This design was run with a modified .lib file in place of the original IHP SG13G2 PDK's. Gate delays, capacitances and power were changed (see the excerpt below), so these are not the results of the original IHP SG13G2. The PDK's .lef, .gds and wire RC files are unchanged.

`config.mk`:
```
export PLATFORM = ihp-sg13g2
export DESIGN_NAME = ysyx_22040237_core_ctrl
export DESIGN_NICKNAME = d
export VERILOG_FILES = /design/src/rtl/ysyx_22040237_pkg.sv /design/src/rtl/ysyx_22040237_bus_wdog.sv /design/src/rtl/ysyx_22040237_core_ctrl.sv
export SDC_FILE = /design/constraint.sdc
export NUM_CORES = 1
export LEC_CHECK = 0
export BUFFER_PORTS_ARGS = -buffer_cell sg13g2_buf_2
export CORE_UTILIZATION = 54
export CTS_CLUSTER_DIAMETER = 50
export DETAILED_ROUTE_END_ITERATION = 10
export LIB_FILES = /design/modified/sg13g2_stdcell_typ_1p20V_25C.lib
export PLACE_DENSITY = 0.82
export SYNTH_ARGS = -nofsm -noshare
export SYNTH_HDL_FRONTEND = slang
export SYNTH_SLANG_ARGS = --single-unit
```
`constraint.sdc`:
```
create_clock -name clk -period 1.25 [get_ports clk]
set_input_delay 0.0625 -clock clk [delete_from_list [all_inputs] [get_ports clk]]
set_output_delay 0.0625 -clock clk [all_outputs]
set_load 0.01 [all_outputs]
```
`src/rtl/ysyx_22040237_pkg.sv`:
```
// rtl/ysyx_22040237_pkg.sv - shared state encoding, trap causes and reset constants for the core sequencer
package ysyx_22040237_pkg;

   localparam logic [2:0] ST_FETCH_REQ  = 3'd0;
   localparam logic [2:0] ST_FETCH_WAIT = 3'd1;
   localparam logic [2:0] ST_EXEC       = 3'd2;
   localparam logic [2:0] ST_MEM_REQ    = 3'd3;
   localparam logic [2:0] ST_MEM_WAIT   = 3'd4;
   localparam logic [2:0] ST_WB         = 3'd5;
   localparam logic [2:0] ST_HALT       = 3'd6;
   localparam logic [2:0] ST_TRAP       = 3'd7;

   typedef enum logic [2:0] {
      FETCH_REQ  = ST_FETCH_REQ,
      FETCH_WAIT = ST_FETCH_WAIT,
      EXEC       = ST_EXEC,
      MEM_REQ    = ST_MEM_REQ,
      MEM_WAIT   = ST_MEM_WAIT,
      WB         = ST_WB,
      HALT       = ST_HALT,
      TRAP       = ST_TRAP
   } state_t;

   localparam logic [1:0] CAUSE_NONE     = 2'b00;
   localparam logic [1:0] CAUSE_INVALID  = 2'b01;
   localparam logic [1:0] CAUSE_TIMEOUT  = 2'b10;
   localparam logic [1:0] CAUSE_MISALIGN = 2'b11;

   localparam logic [63:0] DEFAULT_RST_PC = 64'h0000_0000_8000_0000;
   localparam logic [31:0] NOP_INST       = 32'h0000_0013;

endpackage

```
`src/rtl/ysyx_22040237_bus_wdog.sv`:
```
// rtl/ysyx_22040237_bus_wdog.sv - 16-bit bus wait-state counter flagging when the wait limit is reached
module ysyx_22040237_bus_wdog #(
   parameter int BUS_TIMEOUT = 255
) (
   input  logic clk,
   input  logic rst_n,
   input  logic clr,
   input  logic en,
   output logic expired
);

   localparam logic [15:0] LIMIT = 16'(BUS_TIMEOUT);

   logic [15:0] cnt;

   always_ff @(posedge clk or negedge rst_n) begin
      if (!rst_n) begin
         cnt <= '0;
      end else if (clr) begin
         cnt <= '0;
      end else if (en) begin
         cnt <= cnt + 16'd1;
      end
   end

   assign expired = (cnt == LIMIT);

endmodule

```
`src/rtl/ysyx_22040237_core_ctrl.sv`:
```
// rtl/ysyx_22040237_core_ctrl.sv - multi-cycle fetch/exec/mem/writeback sequencer owning PC, retire and cycle counters
module ysyx_22040237_core_ctrl
   import ysyx_22040237_pkg::*;
#(
   parameter logic [63:0] RST_PC      = DEFAULT_RST_PC,
   parameter int          BUS_TIMEOUT = 255
) (
   input  logic        clk,
   input  logic        rst_n,
   output logic        ifu_req_valid_o,
   input  logic        ifu_req_ready_i,
   input  logic        ifu_rsp_valid_i,
   input  logic [31:0] ifu_rsp_inst_i,
   output logic [63:0] pc_o,
   output logic [31:0] inst_o,
   input  logic        invalid_inst_i,
   input  logic        ebreak_i,
   input  logic        is_load_i,
   input  logic        is_store_i,
   input  logic        rd_wr_en_i,
   input  logic [63:0] next_pc_i,
   output logic        lsu_req_valid_o,
   input  logic        lsu_req_ready_i,
   input  logic        lsu_rsp_valid_i,
   output logic        rf_wr_en_o,
   output logic        wb_sel_mem_o,
   output logic        halt_o,
   output logic        trap_o,
   output logic [1:0]  trap_cause_o,
   output logic [63:0] instret_o,
   output logic [63:0] cycle_o
);

   state_t      state;
   logic [63:0] next_pc_q;
   logic        rd_wr_q;
   logic        is_load_q;
   logic        in_wait;
   logic        hs_done;
   logic        expired;
   logic        timeout;

   always_comb begin
      in_wait = 1'b1;
      hs_done = 1'b0;
      case (state)
         FETCH_REQ:  hs_done = ifu_req_ready_i;
         FETCH_WAIT: hs_done = ifu_rsp_valid_i;
         MEM_REQ:    hs_done = lsu_req_ready_i;
         MEM_WAIT:   hs_done = lsu_rsp_valid_i;
         default:    in_wait = 1'b0;
      endcase
   end

   // Every exit from a wait state is a completed handshake, so clearing on it
   // (and in all non-wait states) leaves the count at zero on entry.
   ysyx_22040237_bus_wdog #(
      .BUS_TIMEOUT(BUS_TIMEOUT)
   ) u_bus_wdog (
      .clk     (clk),
      .rst_n   (rst_n),
      .clr     (!in_wait || hs_done),
      .en      (in_wait),
      .expired (expired)
   );

   assign timeout = in_wait && !hs_done && expired;

   always_ff @(posedge clk or negedge rst_n) begin
      if (!rst_n) begin
         state           <= FETCH_REQ;
         pc_o            <= RST_PC;
         inst_o          <= NOP_INST;
         next_pc_q       <= RST_PC;
         rd_wr_q         <= 1'b0;
         is_load_q       <= 1'b0;
         ifu_req_valid_o <= 1'b1;
         lsu_req_valid_o <= 1'b0;
         rf_wr_en_o      <= 1'b0;
         wb_sel_mem_o    <= 1'b0;
         halt_o          <= 1'b0;
         trap_o          <= 1'b0;
         trap_cause_o    <= CAUSE_NONE;
         instret_o       <= '0;
         cycle_o         <= '0;
      end else begin
         if (state != HALT && state != TRAP) begin
            cycle_o <= cycle_o + 64'd1;
         end
         if (timeout) begin
            state           <= TRAP;
            trap_o          <= 1'b1;
            trap_cause_o    <= CAUSE_TIMEOUT;
            ifu_req_valid_o <= 1'b0;
            lsu_req_valid_o <= 1'b0;
         end else begin
            case (state)
               FETCH_REQ: begin
                  if (ifu_req_ready_i) begin
                     ifu_req_valid_o <= 1'b0;
                     state           <= FETCH_WAIT;
                  end
               end
               FETCH_WAIT: begin
                  if (ifu_rsp_valid_i) begin
                     inst_o <= ifu_rsp_inst_i;
                     state  <= EXEC;
                  end
               end
               EXEC: begin
                  if (invalid_inst_i) begin
                     state        <= TRAP;
                     trap_o       <= 1'b1;
                     trap_cause_o <= CAUSE_INVALID;
                  end else if (ebreak_i) begin
                     state  <= HALT;
                     halt_o <= 1'b1;
                  end else if (next_pc_i[1:0] != 2'b00) begin
                     state        <= TRAP;
                     trap_o       <= 1'b1;
                     trap_cause_o <= CAUSE_MISALIGN;
                  end else begin
                     next_pc_q <= next_pc_i;
                     rd_wr_q   <= rd_wr_en_i;
                     is_load_q <= is_load_i;
                     if (is_load_i || is_store_i) begin
                        lsu_req_valid_o <= 1'b1;
                        state           <= MEM_REQ;
                     end else begin
                        rf_wr_en_o   <= rd_wr_en_i;
                        wb_sel_mem_o <= is_load_i;
                        state        <= WB;
                     end
                  end
               end
               MEM_REQ: begin
                  if (lsu_req_ready_i) begin
                     lsu_req_valid_o <= 1'b0;
                     state           <= MEM_WAIT;
                  end
               end
               MEM_WAIT: begin
                  if (lsu_rsp_valid_i) begin
                     rf_wr_en_o   <= rd_wr_q;
                     wb_sel_mem_o <= is_load_q;
                     state        <= WB;
                  end
               end
               WB: begin
                  rf_wr_en_o      <= 1'b0;
                  wb_sel_mem_o    <= 1'b0;
                  pc_o            <= next_pc_q;
                  instret_o       <= instret_o + 64'd1;
                  ifu_req_valid_o <= 1'b1;
                  state           <= FETCH_REQ;
               end
               HALT, TRAP: ;
            endcase
         end
      end
   end

endmodule

```
`ihp-sg13g2_excerpts/config.mk`:
```
# Excerpt of ihp-sg13g2/config.mk
# The design's config.mk overrides what is set with ?=.
export DONT_USE_CELLS += \
sg13g2_lgcp_1 \
sg13g2_sighold \
sg13g2_slgcp_1 \
sg13g2_dfrbp_2
export IO_PLACER_V ?= Metal2
export IO_PLACER_H ?= Metal3
export MIN_ROUTING_LAYER    ?= Metal2
export MAX_ROUTING_LAYER    ?= Metal5
```
`ihp-sg13g2_excerpts/tech.lef`:
```
# Excerpt of ihp-sg13g2/lef/sg13g2_tech.lef
LAYER Metal2
  TYPE ROUTING ;
  DIRECTION VERTICAL ;
  PITCH 0.48 ;
  WIDTH 0.20 ;
END Metal2
LAYER Metal3
  TYPE ROUTING ;
  DIRECTION HORIZONTAL ;
  PITCH 0.42 ;
  WIDTH 0.20 ;
END Metal3
LAYER Metal4
  TYPE ROUTING ;
  DIRECTION VERTICAL ;
  PITCH 0.48 ;
  WIDTH 0.20 ;
END Metal4
LAYER Metal5
  TYPE ROUTING ;
  DIRECTION HORIZONTAL ;
  PITCH 0.42 ;
  WIDTH 0.20 ;
END Metal5
# Excerpt of ihp-sg13g2/lef/sg13g2_stdcell.lef
SITE CoreSite
  CLASS CORE ;
  SIZE 0.48 BY 3.78 ;
END CoreSite
```
`ihp-sg13g2_excerpts/setRC.tcl`:
```
# Excerpt of ihp-sg13g2/setRC.tcl
# kohm/um and pF/um, for estimates until the routed wires are extracted.
set_layer_rc -layer Metal2 -resistance 2.53519E-03 -capacitance 1.69121E-04
set_layer_rc -layer Metal3 -resistance 1.54329E-03 -capacitance 1.82832E-04
set_layer_rc -layer Metal4 -resistance 6.31424E-04 -capacitance 1.66454E-04
set_layer_rc -layer Metal5 -resistance 6.84051E-04 -capacitance 8.57431E-05
set_wire_rc -signal -resistance 2.07259E-03 -capacitance 1.73072E-04
set_wire_rc -clock -resistance 2.48603E-03 -capacitance 1.44812E-04
```
`ihp-sg13g2_excerpts/modified/cells.lib`:
```
/* modified .lib: these are not the original PDK's values */
/* Excerpt of the modified library that the flow read. It holds, for a selection of cell families,
   the type with the most instances after synthesis of the first run. Some cells of the worst setup
   path after layout of the first run are included. Delay tables are given for some arcs of that
   path, cut to the rows and columns near its slews and loads. Where several tables fit an arc's
   edges, the slowest sets its delay; tables that set no delay on this path are left out. The other
   tables are samples, cut to their first index points. Other cells, attributes and tables are
   omitted. */
/* /design/modified/sg13g2_stdcell_typ_1p20V_25C.lib (modified) */
library (sg13g2_stdcell_typ_1p20V_25C) {
  delay_model : table_lookup;
  capacitive_load_unit (1,pf);
  leakage_power_unit : "1pW";
  time_unit : "1ns";
  voltage_unit : "1V";
  nom_voltage : 1.2;
  power_lut_template (POWER_7x7ds1) {
    variable_1 : input_transition_time;
    variable_2 : total_output_net_capacitance;
  }
  lu_table_template (TIMING_DELAY_7x7ds1) {
    variable_1 : input_net_transition;
    variable_2 : total_output_net_capacitance;
  }
  power_lut_template (passive_POWER_7x1ds1) {
    variable_1 : input_transition_time;
  }
  cell (sg13g2_a21oi_1) {
    area : 9.072;
    cell_leakage_power : 190.032;
    pin (Y) {
      direction : "output";
      function : "!((A1*A2)+B1)";
      timing () {
        related_pin : "A1";
        timing_sense : negative_unate;
        timing_type : combinational;
        cell_rise (TIMING_DELAY_7x7ds1) {
          index_1 ("0.0186, 0.0966");
          index_2 ("0.001, 0.0234");
          values ( \
            "0.0262697, 0.100074", \
            "0.0406828, 0.118251" \
          );
        }
      }
    }
    pin (A1) {
      direction : "input";
      capacitance : 0.00301392;
      rise_capacitance : 0.00298592;
      fall_capacitance : 0.00304192;
    }
    pin (A2) {
      direction : "input";
      capacitance : 0.00304949;
      rise_capacitance : 0.00309582;
      fall_capacitance : 0.00300316;
    }
    pin (B1) {
      direction : "input";
      capacitance : 0.00287829;
      rise_capacitance : 0.0029488;
      fall_capacitance : 0.00280779;
    }
  }
  cell (sg13g2_and4_1) {
    area : 14.5152;
    cell_leakage_power : 314.452;
    pin (X) {
      direction : "output";
      function : "(A*B*C*D)";
      timing () {
        related_pin : "A";
        timing_sense : positive_unate;
        timing_type : combinational;
        cell_rise (TIMING_DELAY_7x7ds1) {
          index_1 ("0.0186, 0.0966, 0.174");
          index_2 ("0.001, 0.0234");
          values ( \
            "0.0659941, 0.114057", \
            "0.0834388, 0.1319", \
            "0.0976865, 0.146679" \
          );
        }
      }
    }
    pin (A) {
      direction : "input";
      capacitance : 0.00236977;
      rise_capacitance : 0.0023564;
      fall_capacitance : 0.00238314;
    }
    pin (B) {
      direction : "input";
      capacitance : 0.00249579;
      rise_capacitance : 0.00253026;
      fall_capacitance : 0.00246131;
    }
    pin (C) {
      direction : "input";
      capacitance : 0.00249119;
      rise_capacitance : 0.00253497;
      fall_capacitance : 0.00244741;
    }
    pin (D) {
      direction : "input";
      capacitance : 0.00249915;
      rise_capacitance : 0.00255237;
      fall_capacitance : 0.00244592;
    }
  }
  cell (sg13g2_buf_1) {
    area : 7.2576;
    cell_leakage_power : 177.61;
    pin (X) {
      direction : "output";
      function : "A";
      timing () {
        related_pin : "A";
        timing_sense : positive_unate;
        timing_type : combinational;
        cell_fall (TIMING_DELAY_7x7ds1) {
          index_1 ("0.0966, 0.174");
          index_2 ("0.0234, 0.039");
          values ( \
            "0.102338, 0.127501", \
            "0.117694, 0.142936" \
          );
        }
      }
    }
    pin (A) {
      direction : "input";
      capacitance : 0.00235393;
      rise_capacitance : 0.00238444;
      fall_capacitance : 0.00232341;
    }
  }
  cell (sg13g2_dfrbpq_1) {
    area : 48.9888;
    cell_leakage_power : 587.093;
    pin (Q) {
      direction : "output";
      function : "IQ";
      timing () {
        related_pin : "CLK";
        timing_sense : non_unate;
        timing_type : rising_edge;
        cell_fall (TIMING_DELAY_7x7ds1) {
          index_1 ("0.0186, 0.0966");
          index_2 ("0.001, 0.0234");
          values ( \
            "0.109542, 0.148474", \
            "0.136245, 0.175266" \
          );
        }
      }
    }
    pin (CLK) {
      direction : "input";
      capacitance : 0.00193878;
      rise_capacitance : 0.00207854;
      fall_capacitance : 0.00177571;
      internal_power () {
        rise_power (passive_POWER_7x1ds1) {
          index_1 ("0.0186, 0.0966");
          values ( \
            "0.00773276, 0.00746235" \
          );
        }
      }
    }
    pin (D) {
      direction : "input";
      capacitance : 0.000993734;
      rise_capacitance : 0.000986671;
      fall_capacitance : 0.0010008;
    }
    pin (RESET_B) {
      direction : "input";
      capacitance : 0.00356066;
      rise_capacitance : 0.00356761;
      fall_capacitance : 0.00355487;
    }
    ff (IQ,IQN) {
      clear : "RESET_B'";
      clocked_on : "CLK";
      next_state : "D";
    }
  }
  cell (sg13g2_inv_1) {
    area : 5.4432;
    cell_leakage_power : 112.146;
    pin (Y) {
      direction : "output";
      function : "!(A)";
      timing () {
        related_pin : "A";
        timing_sense : negative_unate;
        timing_type : combinational;
        cell_rise (TIMING_DELAY_7x7ds1) {
          index_1 ("0.0186, 0.0966, 0.174");
          index_2 ("0.001, 0.0234");
          values ( \
            "0.0143953, 0.0594278", \
            "0.0278834, 0.0891653", \
            "0.0346215, 0.112721" \
          );
        }
      }
    }
    pin (A) {
      direction : "input";
      capacitance : 0.00200722;
      rise_capacitance : 0.00204344;
      fall_capacitance : 0.001971;
    }
  }
  cell (sg13g2_mux2_1) {
    area : 18.144;
    cell_leakage_power : 571.506;
    pin (X) {
      direction : "output";
      function : "(!S*A0)+(S*A1)";
      timing () {
        related_pin : "A0";
        timing_sense : positive_unate;
        timing_type : combinational;
        cell_rise (TIMING_DELAY_7x7ds1) {
          index_1 ("0.0186, 0.0966");
          index_2 ("0.001, 0.0234, 0.039");
          values ( \
            "0.0513233, 0.0972002, 0.126037", \
            "0.0743939, 0.120487, 0.149386" \
          );
        }
      }
      internal_power () {
        related_pin : "S";
        rise_power (POWER_7x7ds1) {
          index_1 ("0.0186, 0.0966");
          index_2 ("0.001, 0.0234");
          values ( \
            "0.00780602, 0.00813334", \
            "0.00772747, 0.00803819" \
          );
        }
      }
    }
    pin (A0) {
      direction : "input";
      capacitance : 0.00211322;
      rise_capacitance : 0.00214549;
      fall_capacitance : 0.00208094;
    }
    pin (A1) {
      direction : "input";
      capacitance : 0.0021923;
      rise_capacitance : 0.00222444;
      fall_capacitance : 0.00216016;
    }
    pin (S) {
      direction : "input";
      capacitance : 0.00383824;
      rise_capacitance : 0.00387341;
      fall_capacitance : 0.00380306;
    }
  }
  cell (sg13g2_nand2_1) {
    area : 7.2576;
    cell_leakage_power : 112.931;
    pin (Y) {
      direction : "output";
      function : "!(A*B)";
    }
    pin (A) {
      direction : "input";
      capacitance : 0.00256848;
      rise_capacitance : 0.0026056;
      fall_capacitance : 0.00253136;
    }
    pin (B) {
      direction : "input";
      capacitance : 0.00265053;
      rise_capacitance : 0.00275547;
      fall_capacitance : 0.00254558;
    }
  }
  cell (sg13g2_nand3_1) {
    area : 9.072;
    pin (Y) {
      direction : "output";
      function : "!(A*B*C)";
      timing () {
        related_pin : "B";
        timing_sense : negative_unate;
        timing_type : combinational;
        cell_fall (TIMING_DELAY_7x7ds1) {
          index_1 ("0.174, 0.3294, 0.6408");
          index_2 ("0.001, 0.0234");
          values ( \
            "0.0742564, 0.19605", \
            "0.0920473, 0.237566", \
            "0.1167, 0.304681" \
          );
        }
      }
    }
    pin (A) {
      direction : "input";
      capacitance : 0.002563;
      rise_capacitance : 0.00259501;
      fall_capacitance : 0.00253098;
    }
    pin (B) {
      direction : "input";
      capacitance : 0.00267845;
      rise_capacitance : 0.00277227;
      fall_capacitance : 0.00258462;
    }
    pin (C) {
      direction : "input";
      capacitance : 0.00265146;
      rise_capacitance : 0.00275922;
      fall_capacitance : 0.0025437;
    }
  }
  cell (sg13g2_nor2_1) {
    area : 7.2576;
    cell_leakage_power : 147.604;
    pin (Y) {
      direction : "output";
      function : "!(A+B)";
    }
    pin (A) {
      direction : "input";
      capacitance : 0.00209807;
      rise_capacitance : 0.0020784;
      fall_capacitance : 0.00211773;
    }
    pin (B) {
      direction : "input";
      capacitance : 0.00201415;
      rise_capacitance : 0.00206501;
      fall_capacitance : 0.00196328;
    }
  }
  cell (sg13g2_nor4_2) {
    area : 21.7728;
    pin (Y) {
      direction : "output";
      function : "!(A+B+C+D)";
      timing () {
        related_pin : "B";
        timing_sense : negative_unate;
        timing_type : combinational;
        cell_rise (TIMING_DELAY_7x7ds1) {
          index_1 ("0.0966, 0.174, 0.3294");
          index_2 ("0.001, 0.0468, 0.078");
          values ( \
            "0.0777455, 0.240666, 0.349747", \
            "0.0874876, 0.253194, 0.362505", \
            "0.100911, 0.27695, 0.38685" \
          );
        }
      }
    }
    pin (A) {
      direction : "input";
      capacitance : 0.00397363;
      rise_capacitance : 0.00392772;
      fall_capacitance : 0.00401953;
    }
    pin (B) {
      direction : "input";
      capacitance : 0.00394484;
      rise_capacitance : 0.00393287;
      fall_capacitance : 0.0039568;
    }
    pin (C) {
      direction : "input";
      capacitance : 0.00391372;
      rise_capacitance : 0.0039331;
      fall_capacitance : 0.00389434;
    }
    pin (D) {
      direction : "input";
      capacitance : 0.00381844;
      rise_capacitance : 0.00394589;
      fall_capacitance : 0.00369099;
    }
  }
  cell (sg13g2_o21ai_1) {
    area : 9.072;
    cell_leakage_power : 141.837;
    pin (Y) {
      direction : "output";
      function : "!((A1+A2)*B1)";
      timing () {
        related_pin : "A1";
        timing_sense : negative_unate;
        timing_type : combinational;
        cell_rise (TIMING_DELAY_7x7ds1) {
          index_1 ("0.0186, 0.0966, 0.174");
          index_2 ("0.001, 0.0234");
          values ( \
            "0.0661731, 0.221391", \
            "0.0943948, 0.253472", \
            "0.112745, 0.280927" \
          );
        }
      }
    }
    pin (A1) {
      direction : "input";
      capacitance : 0.00276467;
      rise_capacitance : 0.00284063;
      fall_capacitance : 0.00268871;
    }
    pin (A2) {
      direction : "input";
      capacitance : 0.00273929;
      rise_capacitance : 0.00289258;
      fall_capacitance : 0.002586;
    }
    pin (B1) {
      direction : "input";
      capacitance : 0.0026319;
      rise_capacitance : 0.00270569;
      fall_capacitance : 0.0025581;
    }
  }
  cell (sg13g2_or2_1) {
    area : 9.072;
    cell_leakage_power : 184.981;
    pin (X) {
      direction : "output";
      function : "(A+B)";
      timing () {
        related_pin : "A";
        timing_sense : positive_unate;
        timing_type : combinational;
        cell_rise (TIMING_DELAY_7x7ds1) {
          index_1 ("0.0186, 0.0966, 0.174");
          index_2 ("0.001, 0.0234, 0.039");
          values ( \
            "0.0293107, 0.0636173, 0.0862025", \
            "0.0486358, 0.0832146, 0.105827", \
            "0.0610984, 0.0961293, 0.118721" \
          );
        }
      }
    }
    pin (A) {
      direction : "input";
      capacitance : 0.0025675;
      rise_capacitance : 0.00255767;
      fall_capacitance : 0.00257732;
    }
    pin (B) {
      direction : "input";
      capacitance : 0.002389;
      rise_capacitance : 0.00244292;
      fall_capacitance : 0.00233508;
    }
  }
  cell (sg13g2_xnor2_1) {
    area : 14.5152;
    cell_leakage_power : 338.895;
    pin (Y) {
      direction : "output";
      function : "!(A^B)";
      internal_power () {
        related_pin : "B";
        rise_power (POWER_7x7ds1) {
          index_1 ("0.0186, 0.0966");
          index_2 ("0.001, 0.0234, 0.039");
          values ( \
            "0.00620463, 0.00617885, 0.00603808", \
            "0.00594163, 0.00606459, 0.00603471" \
          );
        }
      }
    }
    pin (A) {
      direction : "input";
      capacitance : 0.00584666;
      rise_capacitance : 0.00588118;
      fall_capacitance : 0.00581214;
    }
    pin (B) {
      direction : "input";
      capacitance : 0.00529184;
      rise_capacitance : 0.00531399;
      fall_capacitance : 0.00526969;
    }
  }
  cell (sg13g2_xor2_1) {
    area : 14.5152;
    pin (X) {
      direction : "output";
      function : "(A^B)";
      timing () {
        related_pin : "B";
        timing_sense : positive_unate;
        timing_type : combinational;
        when : "!A";
        cell_rise (TIMING_DELAY_7x7ds1) {
          index_1 ("0.0966, 0.174");
          index_2 ("0.001, 0.0234");
          values ( \
            "0.0828173, 0.184732", \
            "0.099425, 0.201399" \
          );
        }
      }
    }
    pin (A) {
      direction : "input";
      capacitance : 0.00597508;
      rise_capacitance : 0.0060462;
      fall_capacitance : 0.00590396;
    }
    pin (B) {
      direction : "input";
      capacitance : 0.00534103;
      rise_capacitance : 0.00542544;
      fall_capacitance : 0.00525663;
    }
  }
}
```
# results with the modified .lib
# --- Cells and area after synthesis of the first run, for the excerpt's cell types ---
synth_cell_usage:
  columns: ["cell", "count", "total_area_um2"]
  rows:
  - ["dfrbpq_1", 317, 15529.4]
  - ["mux2_1", 159, 2884.9]
  - ["xnor2_1", 78, 1132.2]
  - ["xor2_1", 65, 943.5]
  - ["nand2_1", 54, 391.9]
  - ["nor2_1", 50, 362.9]
  - ["nand3_1", 42, 381.0]
  - ["inv_1", 36, 196.0]
  - ["buf_1", 30, 217.7]
  - ["and4_1", 16, 232.2]
  - ["o21ai_1", 13, 117.9]
  - ["a21oi_1", 7, 63.5]
  - ["or2_1", 7, 63.5]
  - ["nor4_2", 6, 130.6]
  - ["other types (17)", 167, 1848.8]
  - ["total", 1047, 24496.1]

# --- Worst setup path after layout of the first run, arc by arc ---
# With extracted wires. A load is pins plus wire; the timer also models wire resistance, so a delay can differ from the table's value at that load.
layout_path_start:
  path_type: "reg2reg"
  launch_clk_at_ns: 0.2114
layout_arcs:
  columns: ["cell", "arc", "edge_in_out", "wire_delay_in_ns", "input_slew_ns", "fanout", "load_pF", "arc_delay_ns"]
  rows:
  - ["dfrbpq_1", "CLK->Q", "rise->fall", 0.0000, 0.0154, 5, 0.0178, 0.1375]
  - ["nand3b_1", "A_N->Y", "fall->fall", 0.0001, 0.0442, 6, 0.0345, 0.2235]
  - ["nor4_2", "B->Y", "fall->rise", 0.0008, 0.2314, 5, 0.0307, 0.2021]
  - ["nand3_1", "B->Y", "rise->fall", 0.0005, 0.1844, 2, 0.0114, 0.1329]
  - ["buf_1", "A->X", "fall->fall", 0.0002, 0.1002, 8, 0.0250, 0.1056]
  - ["nor4_1", "B->Y", "fall->rise", 0.0002, 0.0605, 1, 0.0083, 0.1247]
  - ["xor2_1", "B->X", "rise->rise", 0.0001, 0.1170, 1, 0.0022, 0.0929]
layout_path_end:
  t_arrival_ns: 1.2325
  required_time_ns: 1.3766
  setup_slack_ns: 0.1441

# results with the modified .lib
==> metrics.yaml, run 1 <==
synth_compound_area_share_pct: 1.037
clock_latency_ns: 0.22
synthMuxAreaShare_pct: 11.78
fanout_violations: 0
area_delta_synth_final_pct: 30.45
finalCriticalPeriod_ns: 1.106
dr_wl_metal3_um: 21700
wire_per_inst_um: 32.95
grt_max_degree: 9
busiest_layer: "Metal2"
path_clk_slew_ns: 0.02
synth_comb_area_leader: "simple AND/OR/NAND/NOR gates"
max_stage_delay_ns: 0.22
drv_cap: 0
drt_first_pass_iters: 5
slew_violations: 0
die_y_um: 248.0
antenna_cells: 0
synth_cells: 1047
grt_use_metal2_pct: 29.31
routed_via_density: 6.153
grt_overflow_total: 0
metal4_length_um: 1373
gp_congestion: 0.5870
rsz0062_at_grt: "false"
slowest_stage: "nand3b_1"
final-hold-violation-count: 0
io_buffer_count: 338
p_leak_nw: 1477
ys_types: 31
grtUsagemetal3_pct: 16.02
grt_use_total_pct: 11.10
antenna_found_initial: 0
drc: 0
final_cells: 1607
initial_core_util_pct: 55.41
drtAntennaViolNets: 0
cts.sinks: 317
syn_area_per_cell_um2: 23.40
core_mm2: 0.04421
fin_nets: 1699
pwr_density_cell_mw_per_mm2: 647.6
cp-end-kind: "flip-flop"
taps: 0
setup_tns_ns: 0
min_path_type: "in -> reg"
top_level_ports: 339
dp_cells: 1439
via_count: 9888
worstPathRequired_ns: 1.38
slew_headroom_pct: 87.42
path_cells: "nand3b_1, nor4_2, nand3_1, buf_1, nor4_1, xor2_1"
ys_seq_area_share_pct: 63.40
cp_max_fo: 8
critPathArrivalTime_ns: 1.23
synthSimpleGateAreaFrac_pct: 12.41
finalSetupViolations: 0
cts_made_buffers: 51
grt_first_pass_wirelength_um: 79470
clk_path_buf_depth: 3
wirelength_um: 52950
synth-seq-cells: 317
timing.final.crit_share_pct: 88.47
cp_top_family: "simple AND/OR/NAND/NOR gates"
fmax_ghz: 0.9043
startpoint_type: "flip-flop"
htree_levels: 3
cts-root-buf: "buf_8"
synth_xor_area_share_pct: 8.473
dp_hpwl_um: 37540
syn-cell-area_mm2: 0.02450
cts_tree: "done"
use_metal4_pct: 0.5082
yosysWarnings: 1
skew_ns: 0.006039
path_class: "reg -> reg"
die_x_um: 248.0
num-fill-cells: 1677
tightest_slew_ns: 0.3153
row_count: 55
final_layout_size_suffix_gt1_share_pct: 26.38
detail_route.wirelength.metal2_um: 29860
ir_drop_uv: 16160
grt_pass1_vias: 10190
status: "finished clean"
drt-initial-drc-count: 618
cp.buffers_inverters: 1
synthesis.nets: 1154
die-area_mm2: 0.06150
## cells in the final DEF (no fill, tap or decap), types with 6 or more instances in the layout
cell type      instances
nor3_2                 8
and3_1                 9
buf_1                101
mux2_1               159
or2_1                  7
and4_1                16
o21ai_1               13
and2_1                14
buf_2                344
xnor2_1               78
nand4_1               43
dfrbpq_1             317
xor2_1                65
nor4_2                 6
nand2_1               54
dlygate4sd3_1         98
nand3_1               42
buf_16                48
nor3_1                30
buf_8                 10
a21oi_1                7
nor2_1                50
inv_1                 41
nor4_1                22
## flip-flops by register name, indices dropped and copies added, names as in the netlist
name	count
state	3
trap_cause_o	2
rd_wr_q	1
inst_o	32
is_load_q	1
ifu_req_valid_o	1
next_pc_q	64
trap_o	1
wb_sel_mem_o	1
pc_o	64
rf_wr_en_o	1
u_bus_wdog.cnt	16
cycle_o	64
instret_o	64
halt_o	1
lsu_req_valid_o	1
## cell families (layout without fill, tap and decap cells)
kind of cell,count (synthesis),in the layout
flops,317,317
simple gates,312,312
mux,159,159
xor+xnor,143,143
buf+inv,90,650
compound gates,26,26
## timing repair
| item | in CTS | in global routing |
|---|---|---|
| hold endpoints to repair | 101 | 0 |
| setup buffers | 0 | 2 |
| hold buffers | 98 | 0 |
| resized for setup | 0 | 0 |
| setup endpoints to repair | 0 | 5 |
## worst paths after layout
path	from	endpoint	slack, ns	cells after the start
setup / recovery	state[1]	instret_o[62]	0.14	6
hold / removal	lsu_req_ready_i	state[2]	0.04	4
setup reg to reg	state[1]	instret_o[62]	0.14	6
hold reg to reg	next_pc_q[0]	next_pc_q[0]	0.18	1
max in group asynchronous	rst_n	pc_o[25]	0.49	6
min in group asynchronous	rst_n	next_pc_q[11]	0.26	2
## cells in the mapped netlist
| master | instances | area (um2) |
|---|---|---|
| or4_1 | 3 | 43.55 |
| nand4_1 | 43 | 468.1 |
| and4_1 | 16 | 232.2 |
| buf_1 | 30 | 217.7 |
| nor3_1 | 30 | 272.2 |
| and2_1 | 14 | 127.0 |
| inv_1 | 36 | 196.0 |
| xnor2_1 | 78 | 1132 |
| a221oi_1 | 1 | 14.52 |
| nand2b_1 | 4 | 36.29 |
| nand3b_1 | 2 | 25.40 |
| nor3_2 | 8 | 130.6 |
| buf_2 | 16 | 145.2 |
| buf_8 | 4 | 94.35 |
| nor4_2 | 6 | 130.6 |
| a21oi_1 | 7 | 63.50 |
| dfrbpq_1 | 317 | 15530 |
| or2_1 | 7 | 63.50 |
| xor2_1 | 65 | 943.5 |
| and3_1 | 9 | 114.3 |
| nand3_1 | 42 | 381.0 |
| a22oi_1 | 3 | 32.55 |
| nand2_1 | 54 | 391.9 |
| buf_4 | 4 | 58.06 |
| or3_1 | 1 | 12.70 |
| nor4_1 | 22 | 239.5 |
| mux2_1 | 159 | 2885 |
| nor2b_1 | 1 | 9.072 |
| nor2_1 | 50 | 362.9 |
| o21ai_1 | 13 | 117.9 |
| a21o_1 | 2 | 25.40 |
## layout make-up
type,count,area [um2],area share [%]
timing repair buffer,546,5507,17.23
clock buffer,57,2390,7.478
multi-input combinational,640,8256,25.83
sequential,317,15530,48.60
clock inverter,11,78.02,0.2442
inverter,36,196.0,0.6132
## routing by layer
layer / part of all wire (%) / up-vias
Metal4: 2.6 / 2
Metal5: 0.025 / -
Metal2: 56 / 4687
Metal3: 41 / 207
Metal1: - / 4992
## tightest hold or removal path: stages
cell	delay, ns
buf_2	0.05
a21oi_1	0.03
nor2_1	0.03
or3_1	0.04
## where the power goes
| part | switching (mW) | internal [mW] | total [mW] |
|---|---|---|---|
| logic | 1.03 | 1.02 | 2.06 |
| registers | 0.556 | 11.0 | 11.5 |
| clock network | 2.76 | 4.36 | 7.12 |
## stage by stage
stage                     hold WS [ns]  setup WS, ns  utilization (%)  cell area (um2)  power [mW]
after floorplan                 0.1292        0.3560                -            24500       12.13
final                          0.03662        0.1441            72.28            31960       20.69
after detailed placement        0.1757        0.1345            63.03            27870       13.37
after CTS                     0.007653       0.06312            72.23            31930       20.57
after global routing           0.02029       0.07253            72.28            31960       21.37
after global placement          0.1738        0.1751            63.03            27870       13.27
Power figures use the tool's default switching activity.
==> inputs of run 2 (changes only) <==
RECOVER_POWER = 25   (was unset)
# results with the modified .lib
==> run 2 against run 1 <==
  * Maximum frequency fell by 1.1%
  * Sequential cell count did not move
  * Worst setup slack got worse by 0.012 ns
  * Die area unchanged
  * Critical path depth unchanged
  * Cell area decreased by 1.0%
  * Clock-buffer cell count stayed put
  * Clock skew up 0.00084 ns
  * Critical path type unchanged
  * Largest power group unchanged
  * Highest routed layer is now Metal4
==> metrics.yaml, run 2 (synthesized netlist as in run 1, its figures left out) <==
die_x_um: 248.0
finalCriticalPeriod_ns: 1.118
path_class: "reg -> reg"
cts_made_buffers: 51
pwr_density_cell_mw_per_mm2: 649.3
cp_max_fo: 8
slew_headroom_pct: 87.84
cts_tree: "done"
finalSetupViolations: 0
postPlaceCellArea_mm2: 0.02787
startpoint_type: "flip-flop"
hp-start: "ebreak_i"
wirelength_um: 52780
finalInstanceArea_mm2: 0.03163
taps: 0
holdPathEnd: "halt_o"
cp-end-kind: "flip-flop"
p_leak_nw: 1466
final-hold-violation-count: 0
timing.final.crit_share_pct: 89.45
tightest_slew_ns: 0.3049
drt_first_pass_iters: 5
r2r-end: "instret_o[62]"
critPathArrivalTime_ns: 1.24
pre_cts_ws_ns: 0.1345
crit_start: "state[1]"
die-area_mm2: 0.06150
die_y_um: 248.0
fanout_violations: 0
slew_violations: 0
io_buffer_count: 338
antenna_cells: 0
area_delta_synth_final_pct: 29.13
clock_latency_ns: 0.22
layout_common_cells: "317 x dfrbpq_1, 271 x buf_1, 175 x buf_2"
worstPathRequired_ns: 1.38
metal4_length_um: 1343
grt_first_pass_wirelength_um: 79470
cts-root-buf: "buf_8"
fin_nets: 1699
ctsResizeCount: 0
timing.rr.start: "state[1]"
gp_congestion: 0.5870
cts.sinks: 317
grt_overflow_total: 0
dr_wl_metal3_um: 21690
drtAntennaViolNets: 0
top_level_ports: 339
fin_ws_ns: 0.1318
ff2ff_path_depth: 6
setup_tns_ns: 0
final_layout_size_suffix_gt1_share_pct: 15.81
clk_path_buf_depth: 3
grt_pass1_vias: 10190
whs_path_depth: 3
routed_via_density: 6.096
core_mm2: 0.04421
initial_core_util_pct: 55.41
path_clk_slew_ns: 0.02
via_count: 9796
dp_hpwl_um: 37540
wire_per_inst_um: 32.84
hold_ws_ns: 0.03556
grt_use_total_pct: 11.10
htree_levels: 3
skew_ns: 0.006876
min_path_type: "in -> reg"
final_common_cell: "dfrbpq_1"
fmax_ghz: 0.8943
row_count: 55
power_mw: 20.54
drc: 0
drv_cap: 0
grt_max_degree: 9
status: "finished clean"
rsz0062_at_grt: "false"
r2r_slack_ns: 0.13
ir_drop_uv: 16230
drt-initial-drc-count: 629
antenna_found_initial: 0
detail_route.wirelength.metal2_um: 29740
[run 2: cell type report]
type	instances	area, um2
clock buffer	57	2390
sequential	317	15530
inverter	36	196.0
timing repair buffer	546	5184
fill	1773	12580
clock inverter	11	78.02
multi-input combinational	640	8256
[run 2: worst max path at each step]
stage | endpoint
floorplan | instret_o[36]
global placement | cycle_o[29]
detailed placement | cycle_o[61]
CTS | cycle_o[61]
global route | instret_o[60]
finish | instret_o[62]
[run 2: per-stage QoR]
step / instances / util, %
finish: 1607 / 71.55
global route: 1607 / 71.55
CTS: 1605 / 72.23
detailed placement: 1439 / 63.03
global placement: 1439 / 63.03
floorplan: 1047 / -
[run 2: critical path, stage by stage, from the launching register on]
cell	delay (ns)
dfrbpq_1	0.14
nand3b_1	0.22
nor4_2	0.21
nand3_1	0.14
buf_1	0.11
nor4_1	0.12
xor2_1	0.09
[run 2: metal layers]
| layer | global-route usage (%) | up-vias | part of all wire [%] |
|---|---|---|---|
| Metal1 | - | 4995 | - |
| Metal2 | 29.31 | 4603 | 56 |
| Metal5 | 0 | - | 0 |
| Metal4 | 0.5082 | 0 | 2.5 |
| Metal3 | 16.02 | 198 | 41 |
[run 2: repair_timing]
action	4_1_cts	5_1_grt
endpoints found under the setup margin	0	5
setup buffers	0	2
hold buffers	98	0
hold endpoints to repair	101	0
[run 2: where the power goes]
| group | internal, mW | switching, mW | total (mW) |
|---|---|---|---|
| Combinational | 0.898 | 1.02 | 1.92 |
| Clock | 4.36 | 2.75 | 7.11 |
| Sequential | 11.0 | 0.548 | 11.5 |
